$ cat config.mk
export PLATFORM = ihp-sg13g2
export DESIGN_NAME = final_color_mixer_flat
export DESIGN_NICKNAME = d
export VERILOG_FILES = /design/src/rtl/final_color_mixer_if.sv /design/src/rtl/final_color_mixer.sv /design/src/flat_wrapper.sv
export SDC_FILE = /design/constraint.sdc
export NUM_CORES = 1
export LEC_CHECK = 0
export BUFFER_PORTS_ARGS = -buffer_cell sg13g2_buf_2
export CAP_MARGIN = 20
export CORE_UTILIZATION = 56
export CTS_CLUSTER_DIAMETER = 50
export DETAILED_ROUTE_END_ITERATION = 8
export GPL_TIMING_DRIVEN = 0
export MAX_ROUTING_LAYER = Metal4
export PLACE_DENSITY = 0.86
export RECOVER_POWER = 100
export SETUP_SLACK_MARGIN = 0.5
export SYNTH_ARGS = -nofsm -noshare
export SYNTH_HDL_FRONTEND = slang
export SYNTH_SLANG_ARGS = --single-unit
$ cat constraint.sdc
create_clock -name clk -period 2.2 [get_ports clk]
set_clock_uncertainty 0.05 [all_clocks]
set_input_delay 0.11 -clock clk [delete_from_list [all_inputs] [get_ports clk]]
set_output_delay 0.11 -clock clk [all_outputs]
set_load 0.02 [all_outputs]
$ cat src/rtl/final_color_mixer_if.sv
// rtl/final_color_mixer_if.sv - pixel bus between layer generators and the final colour mixer
// master drives position/layers/enable, slave returns the composited colour.
interface final_color_mixer_if #(
  parameter int N_LAYERS = 4,
  parameter int COLOR_W  = 3
);
  logic                        ce;
  logic [9:0]                  hPos;
  logic [9:0]                  vPos;
  logic [N_LAYERS*COLOR_W-1:0] layer_color;
  logic [COLOR_W-1:0]          color;
  logic                        visible;

  modport master (
    output ce, hPos, vPos, layer_color,
    input  color, visible
  );

  modport slave (
    input  ce, hPos, vPos, layer_color,
    output color, visible
  );
endinterface

$ cat src/rtl/final_color_mixer.sv
// rtl/final_color_mixer.sv - two-stage priority compositor with blanking and frame-timed flash inversion
// Optional border overlay when FINAL_COLOR_BORDER_EN is defined.
module final_color_mixer #(
  parameter int N_LAYERS     = 4,
  parameter int COLOR_W      = 3,
  parameter int H_VISIBLE    = 640,
  parameter int V_VISIBLE    = 480,
  parameter int TRANSPARENT  = 7,
  parameter int BG_COLOR     = 0,
  parameter int BLANK_COLOR  = 7,
`ifdef FINAL_COLOR_BORDER_EN
  parameter int BORDER_W     = 2,
  parameter int BORDER_COLOR = 4,
`endif
  parameter int FLASH_FRAMES = 32,
  parameter int FLASH_PERIOD = 4
) (
  input  logic               clk,
  input  logic               rst_n,
  final_color_mixer_if.slave pix,
  input  logic               flash_req,
  output logic               flash_busy
);

  localparam logic [COLOR_W-1:0] TRANSP_C   = COLOR_W'(TRANSPARENT);
  localparam logic [COLOR_W-1:0] BG_C       = COLOR_W'(BG_COLOR);
  localparam logic [COLOR_W-1:0] BLANK_C    = COLOR_W'(BLANK_COLOR);
  localparam logic [9:0]         H_VIS_C    = 10'(H_VISIBLE);
  localparam logic [9:0]         V_VIS_C    = 10'(V_VISIBLE);
  localparam logic [7:0]         FRAMES_C   = 8'(FLASH_FRAMES);
  localparam logic [7:0]         PERIOD_C   = 8'(FLASH_PERIOD);
  localparam logic [7:0]         PHASE_MASK = 8'(FLASH_PERIOD * 2 - 1);
`ifdef FINAL_COLOR_BORDER_EN
  localparam logic [COLOR_W-1:0] BORDER_C   = COLOR_W'(BORDER_COLOR);
  localparam logic [9:0]         BW_C       = 10'(BORDER_W);
  localparam logic [9:0]         H_BEND_C   = 10'(H_VISIBLE - BORDER_W);
  localparam logic [9:0]         V_BEND_C   = 10'(V_VISIBLE - BORDER_W);
`endif

  typedef enum logic {IDLE, FLASH} flashStateT;

  flashStateT         state;
  logic [7:0]         frameCnt;
  logic [7:0]         phaseCnt;
  logic               visNext;
  logic [COLOR_W-1:0] selNext;
  logic               visS1;
  logic [COLOR_W-1:0] selS1;
  logic               frameStart;
  logic               invertActive;

  assign visNext      = (pix.hPos < H_VIS_C) && (pix.vPos < V_VIS_C);
  assign frameStart   = pix.ce && (pix.hPos == 10'd0) && (pix.vPos == 10'd0);
  assign invertActive = (state == FLASH) && (phaseCnt < PERIOD_C);

  // Walk from the lowest priority upward so the lowest opaque index is the one left standing.
  always_comb begin
    selNext = BG_C;
    for (int i = N_LAYERS - 1; i >= 0; i--) begin
      if (pix.layer_color[i*COLOR_W +: COLOR_W] != TRANSP_C)
        selNext = pix.layer_color[i*COLOR_W +: COLOR_W];
    end
`ifdef FINAL_COLOR_BORDER_EN
    if (visNext && (pix.hPos < BW_C || pix.hPos >= H_BEND_C ||
                    pix.vPos < BW_C || pix.vPos >= V_BEND_C))
      selNext = BORDER_C;
`endif
  end

  always_ff @(posedge clk or negedge rst_n) begin
    if (!rst_n) begin
      visS1       <= 1'b0;
      selS1       <= '0;
      pix.visible <= 1'b0;
      pix.color   <= BLANK_C;
    end else if (pix.ce) begin
      visS1       <= visNext;
      selS1       <= selNext;
      pix.visible <= visS1;
      pix.color   <= visS1 ? (invertActive ? ~selS1 : selS1) : BLANK_C;
    end
  end

  // A request always wins, including over the frame start that would end the flash.
  always_ff @(posedge clk or negedge rst_n) begin
    if (!rst_n) begin
      state      <= IDLE;
      frameCnt   <= 8'd0;
      phaseCnt   <= 8'd0;
      flash_busy <= 1'b0;
    end else if (flash_req) begin
      state      <= FLASH;
      frameCnt   <= FRAMES_C;
      phaseCnt   <= 8'd0;
      flash_busy <= 1'b1;
    end else if (state == FLASH && frameStart) begin
      frameCnt <= frameCnt - 8'd1;
      phaseCnt <= (phaseCnt + 8'd1) & PHASE_MASK;
      if (frameCnt == 8'd1) begin
        state      <= IDLE;
        flash_busy <= 1'b0;
      end
    end
  end

endmodule
$ cat src/flat_wrapper.sv
// flat-port wrapper written by rule: the top's interface ports become plain ports
module final_color_mixer_flat 
#(
  parameter int N_LAYERS     = 4,
  parameter int COLOR_W      = 3,
  parameter int H_VISIBLE    = 640,
  parameter int V_VISIBLE    = 480,
  parameter int TRANSPARENT  = 7,
  parameter int BG_COLOR     = 0,
  parameter int BLANK_COLOR  = 7,

  parameter int FLASH_FRAMES = 32,
  parameter int FLASH_PERIOD = 4
)
  (clk, rst_n, flash_req, flash_busy, pix_ce, pix_hPos, pix_vPos, pix_layer_color, pix_color, pix_visible);
  final_color_mixer_if #(.N_LAYERS(N_LAYERS), .COLOR_W(COLOR_W)) pix_i ();
  input  logic clk;
  input  logic rst_n;
  input  logic flash_req;
  output logic flash_busy;
  input wire logic [$bits(pix_i.ce)-1:0] pix_ce;
  input wire logic [$bits(pix_i.hPos)-1:0] pix_hPos;
  input wire logic [$bits(pix_i.vPos)-1:0] pix_vPos;
  input wire logic [$bits(pix_i.layer_color)-1:0] pix_layer_color;
  output wire logic [$bits(pix_i.color)-1:0] pix_color;
  output wire logic [$bits(pix_i.visible)-1:0] pix_visible;
  assign pix_i.ce = pix_ce;
  assign pix_i.hPos = pix_hPos;
  assign pix_i.vPos = pix_vPos;
  assign pix_i.layer_color = pix_layer_color;
  assign pix_color = pix_i.color;
  assign pix_visible = pix_i.visible;
  final_color_mixer #(.N_LAYERS(N_LAYERS), .COLOR_W(COLOR_W), .H_VISIBLE(H_VISIBLE), .V_VISIBLE(V_VISIBLE), .TRANSPARENT(TRANSPARENT), .BG_COLOR(BG_COLOR), .BLANK_COLOR(BLANK_COLOR), .FLASH_FRAMES(FLASH_FRAMES), .FLASH_PERIOD(FLASH_PERIOD)) u_core (.clk(clk), .rst_n(rst_n), .pix(pix_i), .flash_req(flash_req), .flash_busy(flash_busy));
endmodule
Word-level counts from Yosys, hierarchy flattened
Index checks and enable logic that the tools add are counted.
{ "totals": {"wordCells": 41, "inputBits": 36, "ff_bits": 25} }
{ "op_classes": {"n_eq_ne": 5, "n_mux": 13, "reduce_logical": 10, "order_cmp": 3, "n_bitwise": 1, "add_sub_neg": 2} }
{ "op_table": {"columns": ["op", "count"], "rows": [
  ["$mux 8", 4],
  ["$logic_not 10->1", 2],
  ["$mux 3", 6],
  ["$ne 3x3->1 const B", 4],
  ["$lt 10x10->1 const B", 1],
  ["$lt 10x9->1 const B", 1],
  ["$eq 8x1->1 const B", 1],
  ["$lt 8x3->1 const B", 1],
  ["$sub 8x1->8 const B", 1],
  ["$logic_and 1x1->1", 5],
  ["$reduce_bool 2->1", 2],
  ["$add 3x1->3 const B", 1],
  ["$mux 1", 3],
  ["$not 3->3", 1],
  ["$reduce_and 2->1", 1]
]} }

Logic depth before layout (Yosys ltp)
Gate-level depths: netlist of the first run.
{ "depth": {"ltp_word": 6, "ltp_mapped": 5} }

Worst setup path before layout of the first run
Ideal clock, no wire load.
{ "synth_path": {"kind": "reg2reg", "start": "register, netlist name u_core.flash_busy", "end": "register u_core.frameCnt[7]", "path_buffers": 0, "setup_time_ns": 0.122, "path_stages_with_launch": 5, "path_slack_ns": 1.079, "required_ns": 2.028, "arrival_time_ns": 0.949, "cell_sequence": "dfrbpq_1 nor2b_2 nand3_1 nor4_1 mux2_1"} }
{ "synth_lines": {"columns": ["item", "line_no", "text"], "rows": [
  ["end signal, assigned", "final_color_mixer.sv:97", "frameCnt <= frameCnt - 8'd1;"],
  ["end, declared", "final_color_mixer.sv:43", "logic [7:0] frameCnt;"]
]} }

==> results of run 1 <==
## power by group
group          switching [mW]  internal (mW)
Sequential            0.00468          0.498
Combinational          0.0406         0.0339
Clock                  0.0743         0.0452
## state kept, by name, indices dropped and copies added (netlist names)
register            cells
u_core.frameCnt         8
u_core.phaseCnt         3
u_core.pix.color        3
u_core.selS1            3
u_core.flash_busy       1
u_core.pix.visible      1
u_core.visS1            1
## per-layer routing
layer / track usage / up-vias
Metal5: - / -
Metal4: 0.00311 / 0
Metal3: 0.112 / 65
Metal2: 0.222 / 567
Metal1: - / 638
## critical path, cell delays in order, from the launching register on
cell,delay (ns)
sg13g2_dfrbpq_1,0.23
sg13g2_nor2b_1,0.25
sg13g2_nand3_1,0.29
sg13g2_nor4_1,0.25
sg13g2_mux2_1,0.20
## cell usage in the layout (no fill, tap or decap)
master            n
sg13g2_nand3_1    4
sg13g2_mux2_1     6
sg13g2_a21o_1     4
sg13g2_nand4_1    9
sg13g2_or4_1      2
sg13g2_buf_2     39
sg13g2_nand2b_1   5
sg13g2_and2_1     7
sg13g2_or3_1      5
sg13g2_nand2_1   10
sg13g2_o21ai_1   17
sg13g2_a21oi_1    8
sg13g2_or3_2      1
sg13g2_nor4_2     3
sg13g2_nor4_1     8
sg13g2_buf_1     17
sg13g2_xnor2_1    3
sg13g2_dfrbpq_1  20
sg13g2_nor2_1     7
sg13g2_nor3_1     1
sg13g2_nand2_2    1
sg13g2_inv_1      7
sg13g2_nor2b_1   10
sg13g2_or2_1      2
## how the worst max path moves through the flow
stage	from	endpoint	slack [ns]	cells after the start
2_1_floorplan	u_core.flash_busy	u_core.frameCnt[7]	1.08	4
3_3_place_gp	pix_hPos[7]	u_core.frameCnt[2]	0.99	5
3_5_place_dp	pix_hPos[7]	u_core.frameCnt[0]	0.92	7
4_1_cts	u_core.flash_busy	u_core.frameCnt[3]	0.92	4
5_1_grt	u_core.flash_busy	u_core.frameCnt[3]	0.70	4
6_report	u_core.flash_busy	u_core.frameCnt[4]	0.80	4
## cell type report
type,count,share of cell area
Multi-Input combinational cell,113,0.442
Sequential cell,20,0.366
Timing Repair Buffer,47,0.150
Clock buffer,5,0.0169
Inverter,7,0.0142
Buffer,4,0.0115
## cells by family after synthesis
kind of cell | synth area share
XOR/XNOR | 0.0195
AO/OA/AOI/OAI | 0.124
multiplexers | 0.0487
AND/OR/NAND/NOR | 0.339
flip-flops | 0.438
buffers and inverters | 0.0308
## stage by stage
stage / cell area, um^2 / total power [mW] / hold slack, ns
3_5_place_dp: 2650 / 0.586 / 0.235
5_1_grt: 2680 / 0.725 / 0.0765
6_report: 2680 / 0.697 / 0.0834
3_3_place_gp: 2590 / 0.579 / 0.228
4_1_cts: 2690 / 0.703 / 0.0729
2_1_floorplan: 2240 / 0.540 / 0.157
==> impl_metrics.env, run 1 <==
export IMPL_leading_area_contributor_after_synthesis="sg13g2_dfrbpq_1"
export IMPL_dominantRegCellSynth="sg13g2_dfrbpq_1"
export IMPL_drt_wl_total_um=5050
export IMPL_yosys_warnings=1
export IMPL_share_of_cells_above_drive_strength_1=0.224
export IMPL_netlist_top_cells_count="20 x sg13g2_dfrbpq_1, 17 x sg13g2_o21ai_1, 10 x sg13g2_nand2_1"
export IMPL_yosys_cell_types_count=25
export IMPL_static_power_due_to_leakage_nw=82.9
export IMPL_status="complete, no violations"
export IMPL_top_signal_layer_used="Metal4"
export IMPL_period_minus_slack_ns=1.40
export IMPL_cts_setup_buffers=0
export IMPL_antenna_diode_count=0
export IMPL_globalplace_congestion=0.702
export IMPL_setup_slack_ns=0.802
export IMPL_number_of_clock_buffers_inserted_by_tritoncts=5
export IMPL_layout_core_utilization=0.705
export IMPL_grt_antenna_before_repair=0
export IMPL_pre_cts_slack_ns=0.923
export IMPL_critical_path_max_fanout=6
export IMPL_max_vdd_ir_drop_v=0.00202
export IMPL_power_per_cell_area_nw_per_um2=260
export IMPL_routed_via_density=6.48
export IMPL_first_pass_iters=4
export IMPL_regToRegStartpoint="u_core.flash_busy"
export IMPL_post_layout_nonfiller_instances=196
export IMPL_routed_len_inst_um=25.8
export IMPL_wl_metal3_um=2030
export IMPL_reg2reg_setup_slack_ns=0.80
export IMPL_dp_cells=191
export IMPL_ctsHtreeMaxLevel=2
export IMPL_final_max_slew_viol_count=0
export IMPL_yosysMostFrequentCell="sg13g2_dfrbpq_1"
export IMPL_first_iter_violations=104
export IMPL_syn_mean_instance_area_um2=15.5
export IMPL_multiInputGateArea_um2=1180
export IMPL_half_perimeter_wire_length_of_the_detailed_placement_result_um=4200
export IMPL_syn_area_um2=2240
export IMPL_clk_pin_slew_ns=0.06
export IMPL_nFillCells=194
export IMPL_postSynthRegisterBits=20
export IMPL_clk_latency_ns=0.19
export IMPL_post_cts_resized=0
export IMPL_design_core_area_um2=3800
export IMPL_layout_area_overhead_vs_synth_pct=19.8
export IMPL_clockBufferDepth=2
export IMPL_hold_depth=4
export IMPL_criticalPathCategory="flip-flop to flip-flop"
export IMPL_tritoncts="built"
export IMPL_final_setup_viol_count=0
export IMPL_netlist_top_cells_area="sg13g2_dfrbpq_1 44%, sg13g2_o21ai_1 6.9%, sg13g2_mux2_1 4.9%"
export IMPL_routedLengthmetal2_um=2700
export IMPL_hold_class="primary input to flip-flop"
export IMPL_fin_setup_tns_ns=0
export IMPL_track_usage=0.112
export IMPL_holdPathEnd="u_core.visS1"
export IMPL_grt_first_pass_wirelength_um=8220
export IMPL_fanout_violations=0
export IMPL_via_count_of_the_first_global_routing_pass=1268
export IMPL_ios=41
export IMPL_fp_dieArea_um2=9640
export IMPL_dr_wl_metal4_um=326
export IMPL_worst_r2r_path_depth=4
export IMPL_io_buffer_count=39
export IMPL_worstPathArrival_ns=1.42
export IMPL_initial_utilization=0.588
export IMPL_rsz_0062_raised_after_global_routing="false"
export IMPL_ff_latch_area_um2=980
export IMPL_timing_max_slew_rel_slack=0.872
export IMPL_finalCritPeriodShare=0.636
export IMPL_hold_violations=0
export IMPL_crit_path_start_kind="flip-flop"
export IMPL_net_count_of_the_finished_layout=234
export IMPL_placementRows=16
export IMPL_total_via_count_in_the_routed_design=1270
export IMPL_synth_seq_area_share=0.438
export IMPL_hold_crit_start="pix_hPos[9]"
export IMPL_post_synth_inst_count=144
export IMPL_cap_viol_max_count=0
export IMPL_sinks_on_the_clock_net=20
export IMPL_synthesis_nets=180
export IMPL_hold_buffer_count_at_cts=0
export IMPL_cp_required_ns=2.22
export IMPL_worstReg2RegEnd="u_core.frameCnt[4]"
export IMPL_timing_worst_slew_pin_value_ns=0.320
export IMPL_fp_dieW_um=98.2
export IMPL_drc_violation_count_after_routing=0
export IMPL_grt_overflow_total=0
export IMPL_crit_path_end_kind="flip-flop"
export IMPL_die_height_um=98.2
export IMPL_largest_net_degree_at_the_start_of_global_routing=9
export IMPL_taps=0
export IMPL_postRouteAntennaNets=0
export IMPL_clockRootBuffer="sg13g2_buf_2"
export IMPL_synth_top_cell_area_share=0.438
export IMPL_fmax_mhz=715
Note: power is estimated with default switching activity, not from simulation.
==> inputs of run 2 (changes only) <==
--- a/config.mk
+++ b/config.mk
@@ -7,12 +7,12 @@
 export LEC_CHECK = 0
 export BUFFER_PORTS_ARGS = -buffer_cell sg13g2_buf_2
 export CAP_MARGIN = 20
-export CORE_UTILIZATION = 56
+export CORE_UTILIZATION = 47
 export CTS_CLUSTER_DIAMETER = 50
 export DETAILED_ROUTE_END_ITERATION = 8
 export GPL_TIMING_DRIVEN = 0
 export MAX_ROUTING_LAYER = Metal4
-export PLACE_DENSITY = 0.86
+export PLACE_DENSITY = 0.77
 export RECOVER_POWER = 100
 export SETUP_SLACK_MARGIN = 0.5
 export SYNTH_ARGS = -nofsm -noshare
==> constraint.sdc (replaced) <==
create_clock -name clk -period 1.2 [get_ports clk]
set_clock_uncertainty 0.05 [all_clocks]
set_input_delay 0.06 -clock clk [delete_from_list [all_inputs] [get_ports clk]]
set_output_delay 0.06 -clock clk [all_outputs]
set_load 0.02 [all_outputs]
==> impl_metrics.env, run 2 (synthesis results as in run 1) <==
export IMPL_post_layout_nonfiller_instances=213
export IMPL_number_of_clock_buffers_inserted_by_tritoncts=5
export IMPL_routed_via_density=6.08
export IMPL_placementRows=17
export IMPL_hold_crit_start="pix_vPos[9]"
export IMPL_fp_dieW_um=104
export IMPL_crit_path_start_kind="flip-flop"
export IMPL_layout_area_overhead_vs_synth_pct=29.4
export IMPL_cap_viol_max_count=0
export IMPL_taps=0
export IMPL_final_max_slew_viol_count=0
export IMPL_layout_core_utilization=0.656
export IMPL_clk_latency_ns=0.19
export IMPL_max_ffs_per_register=8
export IMPL_total_via_count_in_the_routed_design=1294
export IMPL_grt_overflow_total=0
export IMPL_worstSetupStartpoint="u_core.frameCnt[1]"
export IMPL_criticalPathCategory="flip-flop to flip-flop"
export IMPL_finalCritPeriodShare=0.900
export IMPL_max_vdd_ir_drop_v=0.0114
export IMPL_grt_first_pass_wirelength_um=7890
export IMPL_half_perimeter_wire_length_of_the_detailed_placement_result_um=3920
export IMPL_globalRoutemetal2Util=0.188
export IMPL_via_count_of_the_first_global_routing_pass=1265
export IMPL_clockBufferDepth=2
export IMPL_worstPathArrival_ns=1.10
export IMPL_reg_with_most_ffs="u_core.frameCnt"
export IMPL_share_of_cells_above_drive_strength_1=0.258
export IMPL_dp_cells=191
export IMPL_status="complete, no violations"
export IMPL_grtUsagemetal3=0.0895
export IMPL_timing_max_slew_rel_slack=0.891
export IMPL_drt_wl_total_um=5060
export IMPL_die_height_um=104
export IMPL_routed_len_inst_um=23.8
export IMPL_drc_violation_count_after_routing=0
export IMPL_sinks_on_the_clock_net=20
export IMPL_regToRegStartpoint="u_core.frameCnt[1]"
export IMPL_fp_dieArea_um2=10800
export IMPL_hold_buffer_count_at_cts=0
export IMPL_largest_net_degree_at_the_start_of_global_routing=9
export IMPL_static_power_due_to_leakage_nw=109
export IMPL_critical_path_max_fanout=4
export IMPL_cp_required_ns=1.22
export IMPL_timing_worst_slew_pin_value_ns=0.274
export IMPL_ctsHtreeMaxLevel=2
export IMPL_globalplace_congestion=0.665
export IMPL_tritoncts="built"
export IMPL_fmax_mhz=926
export IMPL_first_iter_violations=125
export IMPL_fanout_violations=0
export IMPL_first_pass_iters=4
export IMPL_clockRootBuffer="sg13g2_buf_2"
export IMPL_rsz_0062_raised_after_global_routing="true"
export IMPL_most_common_layout_cells="40 x sg13g2_buf_2, 31 x sg13g2_buf_1, 17 x sg13g2_o21ai_1"
export IMPL_crit_path_end_kind="flip-flop"
export IMPL_hold_violations=0
export IMPL_fin_setup_tns_ns=0
export IMPL_gr_busiest_metal="Metal2"
export IMPL_power_per_cell_area_nw_per_um2=454
export IMPL_antenna_diode_count=0
export IMPL_ios=41
export IMPL_grt_antenna_before_repair=0
export IMPL_final_common_cell="sg13g2_buf_2"
export IMPL_track_usage=0.0921
export IMPL_clk_pin_slew_ns=0.07
export IMPL_gr_util_metal4=0
export IMPL_io_buffer_count=39
export IMPL_final_setup_viol_count=0
export IMPL_postRouteAntennaNets=0
export IMPL_hold_class="primary input to flip-flop"
export IMPL_period_minus_slack_ns=1.08
export IMPL_design_core_area_um2=4410
export IMPL_fin_total_pwr_mw=1.31
export IMPL_net_count_of_the_finished_layout=248
export IMPL_initial_utilization=0.507
-- run 2: cell types whose count changed in the layout (fill, tap and decap cells not counted), sizes merged --
| cell | before | now |
|---|---|---|
| buf | 56 | 73 |
-- run 2: through the flow --
step / setup slack, ns / hold WS (ns) / instance area (um^2)
2_1_floorplan: 0.0842 / 0.107 / 2330
3_3_place_gp: 0.00899 / 0.230 / 2680
3_5_place_dp: -0.0327 / 0.236 / 2740
4_1_cts: 0.165 / 0.0251 / 2920
5_1_grt: 0.0512 / 0.0228 / 2890
6_report: 0.120 / 0.0333 / 2890
-- run 2: critical path: stages, from the launching register on --
cell,delay (ns)
sg13g2_dfrbpq_2,0.21
sg13g2_nor4_2,0.22
sg13g2_nand2_1,0.09
sg13g2_nor4_1,0.20
sg13g2_mux2_1,0.20
-- run 2: area by class of cell --
class                      instances  area (um^2)
buffer                             4         30.8
sequential                        20          987
clock buffer                       8         67.1
fill                             230         1520
multi-input combinational        113         1220
timing repair buffer              61          550
inverter                           7         38.1
-- run 2: repair_timing --
item                       4_1_cts  5_1_grt
pin swaps                       15        7
setup buffers                   12        2
setup endpoints to repair       15       16
gates resized for setup          6        7
-- run 2: path summary, 6_finish.rpt --
check	endpoint	slack (ns)	cells past startpoint
worst max register to register	u_core.frameCnt[7]	0.12	4
worst min-delay path	u_core.visS1	0.03	4
min in group asynchronous	u_core.visS1	0.18	2
worst min register to register	u_core.pix.visible	0.25	2
max in group asynchronous	u_core.frameCnt[7]	0.61	3
worst max-delay path	u_core.frameCnt[7]	0.12	4
-- run 2: layer usage --
layer / part of all wire / wire length [um]
Metal5: 0 / 0
Metal4: 0.035 / 178
Metal3: 0.38 / 1930
Metal2: 0.58 / 2950
-- run 2: report_power, final --
group          switching [mW]  total, mW  internal [mW]
combinational          0.0718      0.135         0.0634
sequential            0.00886      0.921          0.912
clock                   0.146      0.257          0.111
total                   0.226       1.31           1.09
==> inputs of run 3 (changes only) <==
--- a/config.mk
+++ b/config.mk
@@ -7,12 +7,12 @@
 export LEC_CHECK = 0
 export BUFFER_PORTS_ARGS = -buffer_cell sg13g2_buf_2
 export CAP_MARGIN = 20
-export CORE_UTILIZATION = 47
+export CORE_UTILIZATION = 40
 export CTS_CLUSTER_DIAMETER = 50
 export DETAILED_ROUTE_END_ITERATION = 8
 export GPL_TIMING_DRIVEN = 0
 export MAX_ROUTING_LAYER = Metal4
-export PLACE_DENSITY = 0.77
+export PLACE_DENSITY = 0.67
 export RECOVER_POWER = 100
 export SETUP_SLACK_MARGIN = 0.5
 export SYNTH_ARGS = -nofsm -noshare
==> impl_metrics.env, run 3 (synthesis results as in run 1) <==
export IMPL_cp_buffers_inverters=2
export IMPL_final_common_cell="sg13g2_buf_2"
export IMPL_crit_path_start_kind="flip-flop"
export IMPL_fmax_mhz=904
export IMPL_antenna_diode_count=0
export IMPL_status="complete, no violations"
export IMPL_cap_viol_max_count=0
export IMPL_cp_required_ns=1.22
export IMPL_clk_latency_ns=0.19
export IMPL_setup_slack_ns=0.0940
export IMPL_holdPathEnd="u_core.visS1"
export IMPL_die_height_um=110
export IMPL_max_vdd_ir_drop_v=0.00244
export IMPL_taps=0
export IMPL_top_signal_layer_used="Metal4"
export IMPL_track_usage=0.0868
export IMPL_net_count_of_the_finished_layout=253
export IMPL_placed_cell_area_um2=2740
export IMPL_power_per_cell_area_nw_per_um2=468
export IMPL_hold_crit_start="pix_vPos[9]"
export IMPL_via_count_of_the_first_global_routing_pass=1420
export IMPL_ios=41
export IMPL_half_perimeter_wire_length_of_the_detailed_placement_result_um=3840
export IMPL_routed_via_density=6.15
export IMPL_clockBufferDepth=2
export IMPL_initial_utilization=0.419
export IMPL_routedLengthmetal2_um=2910
export IMPL_layout_area_overhead_vs_synth_pct=35.1
export IMPL_wl_metal3_um=2200
export IMPL_hold_depth=4
export IMPL_hold_violations=0
export IMPL_fp_dieW_um=110
export IMPL_final_setup_viol_count=0
export IMPL_finalCritPeriodShare=0.922
export IMPL_worst_r2r_path_depth=6
export IMPL_timing_max_slew_rel_slack=0.890
export IMPL_reg2reg_setup_slack_ns=0.09
export IMPL_grt_overflow_total=0
export IMPL_regToRegStartpoint="u_core.flash_busy"
export IMPL_grt_antenna_before_repair=0
export IMPL_fin_total_pwr_mw=1.41
export IMPL_globalplace_congestion=0.721
export IMPL_rsz_0062_raised_after_global_routing="true"
export IMPL_share_of_cells_above_drive_strength_1=0.289
export IMPL_hold_buffer_count_at_cts=0
export IMPL_postRouteAntennaNets=0
export IMPL_placementRows=19
export IMPL_grt_first_pass_wirelength_um=8260
export IMPL_nFillCells=304
export IMPL_drt_wl_total_um=5310
export IMPL_max_ffs_per_register=8
export IMPL_critPathSlowestCell="sg13g2_dfrbpq_2"
export IMPL_static_power_due_to_leakage_nw=160
export IMPL_criticalPathCategory="flip-flop to flip-flop"
export IMPL_most_common_layout_cells="36 x sg13g2_buf_2, 35 x sg13g2_buf_1, 17 x sg13g2_o21ai_1"
export IMPL_cpMostUsedCell="sg13g2_buf_1"
export IMPL_pre_cts_slack_ns=-0.0329
export IMPL_period_minus_slack_ns=1.11
export IMPL_critical_path_max_stage_delay_ns=0.19
export IMPL_timing_worst_slew_pin_value_ns=0.277
export IMPL_critical_path_max_fanout=4
export IMPL_sinks_on_the_clock_net=20
export IMPL_critPathTopFamily="simple AND/OR/NAND/NOR gates"
export IMPL_ctsHtreeMaxLevel=2
export IMPL_design_core_area_um2=5340
export IMPL_number_of_clock_buffers_inserted_by_tritoncts=5
export IMPL_fp_dieArea_um2=12100
export IMPL_final_instance_area_um2=3020
export IMPL_worstReg2RegEnd="u_core.frameCnt[0]"
export IMPL_io_buffer_count=39
export IMPL_worst_path_stages=6
export IMPL_layout_core_utilization=0.566
export IMPL_tritoncts="built"
export IMPL_reg_with_most_ffs="u_core.frameCnt"
export IMPL_clk_pin_slew_ns=0.04
export IMPL_fin_setup_tns_ns=0
export IMPL_fanout_violations=0
export IMPL_crit_path_end_kind="flip-flop"
export IMPL_largest_net_degree_at_the_start_of_global_routing=9
export IMPL_total_via_count_in_the_routed_design=1340
export IMPL_clockRootBuffer="sg13g2_buf_4"
export IMPL_ordered_list_of_cells_on_the_worst_path="nor2b_2, buf_1, nand3_1, buf_1, or3_2, a21oi_2"
export IMPL_first_pass_iters=4
export IMPL_routed_len_inst_um=24.4
export IMPL_final_max_slew_viol_count=0
export IMPL_worstPathArrival_ns=1.13
export IMPL_first_iter_violations=90
export IMPL_hold_class="primary input to flip-flop"
export IMPL_drc_violation_count_after_routing=0
export IMPL_dr_wl_metal4_um=207
export IMPL_worstSetupStartpoint="u_core.flash_busy"
==> run 3: cell types whose count changed in the layout (fill, tap and decap cells not counted), sizes merged <==
cell / change
buf: +5
==> run 3: worst max path at each step <==
| stage | end | slack, ns |
|---|---|---|
| 2_1_floorplan | u_core.frameCnt[7] | 0.08 |
| 3_3_place_gp | u_core.frameCnt[2] | -0.009 |
| 3_5_place_dp | u_core.frameCnt[7] | -0.03 |
| 4_1_cts | u_core.frameCnt[6] | 0.17 |
| 5_1_grt | u_core.frameCnt[0] | 0.05 |
| 6_report | u_core.frameCnt[0] | 0.09 |
==> run 3: layout make-up <==
cell class | instances | area [um^2] | share of cell area
plain buffers | 4 | 30.8 | 0.0102
clock buffers | 8 | 94.3 | 0.0312
inverters | 7 | 38.1 | 0.0126
multi-input cells | 113 | 1280 | 0.425
flip-flops and latches | 20 | 987 | 0.327
repair buffers | 66 | 588 | 0.194
==> run 3: tightest hold or removal path: stages <==
cell and delay [ns]:
sg13g2_buf_2 0.06, sg13g2_nor2b_2 0.04, sg13g2_nand3_1 0.04, sg13g2_o21ai_1 0.04
==> run 3: power by group <==
part	switching, mW	internal [mW]
combinational	0.0746	0.0655
sequential	0.00777	0.917
clock	0.168	0.182
==> run 3: layer usage <==
layer | global-route usage | vias to the layer above
Metal1 | - | 686
Metal3 | 0.0988 | 51
Metal2 | 0.157 | 603
Metal5 | - | -
Metal4 | 0 | 0
==> run 3: metrics by stage <==
stage | hold WS, ns | std cells
after global routing | 0.0240 | 218
after CTS | 0.0346 | 213
after floorplan | 0.107 | 144
after detailed placement | 0.232 | 191
final | 0.0181 | 218
after global placement | 0.230 | 183
==> run 3: what timing repair did <==
item                                    CTS  global route
endpoints found under the setup margin   15            16
pin swaps                                15             9
setup buffers                            14             5
gates resized for setup                   7             7
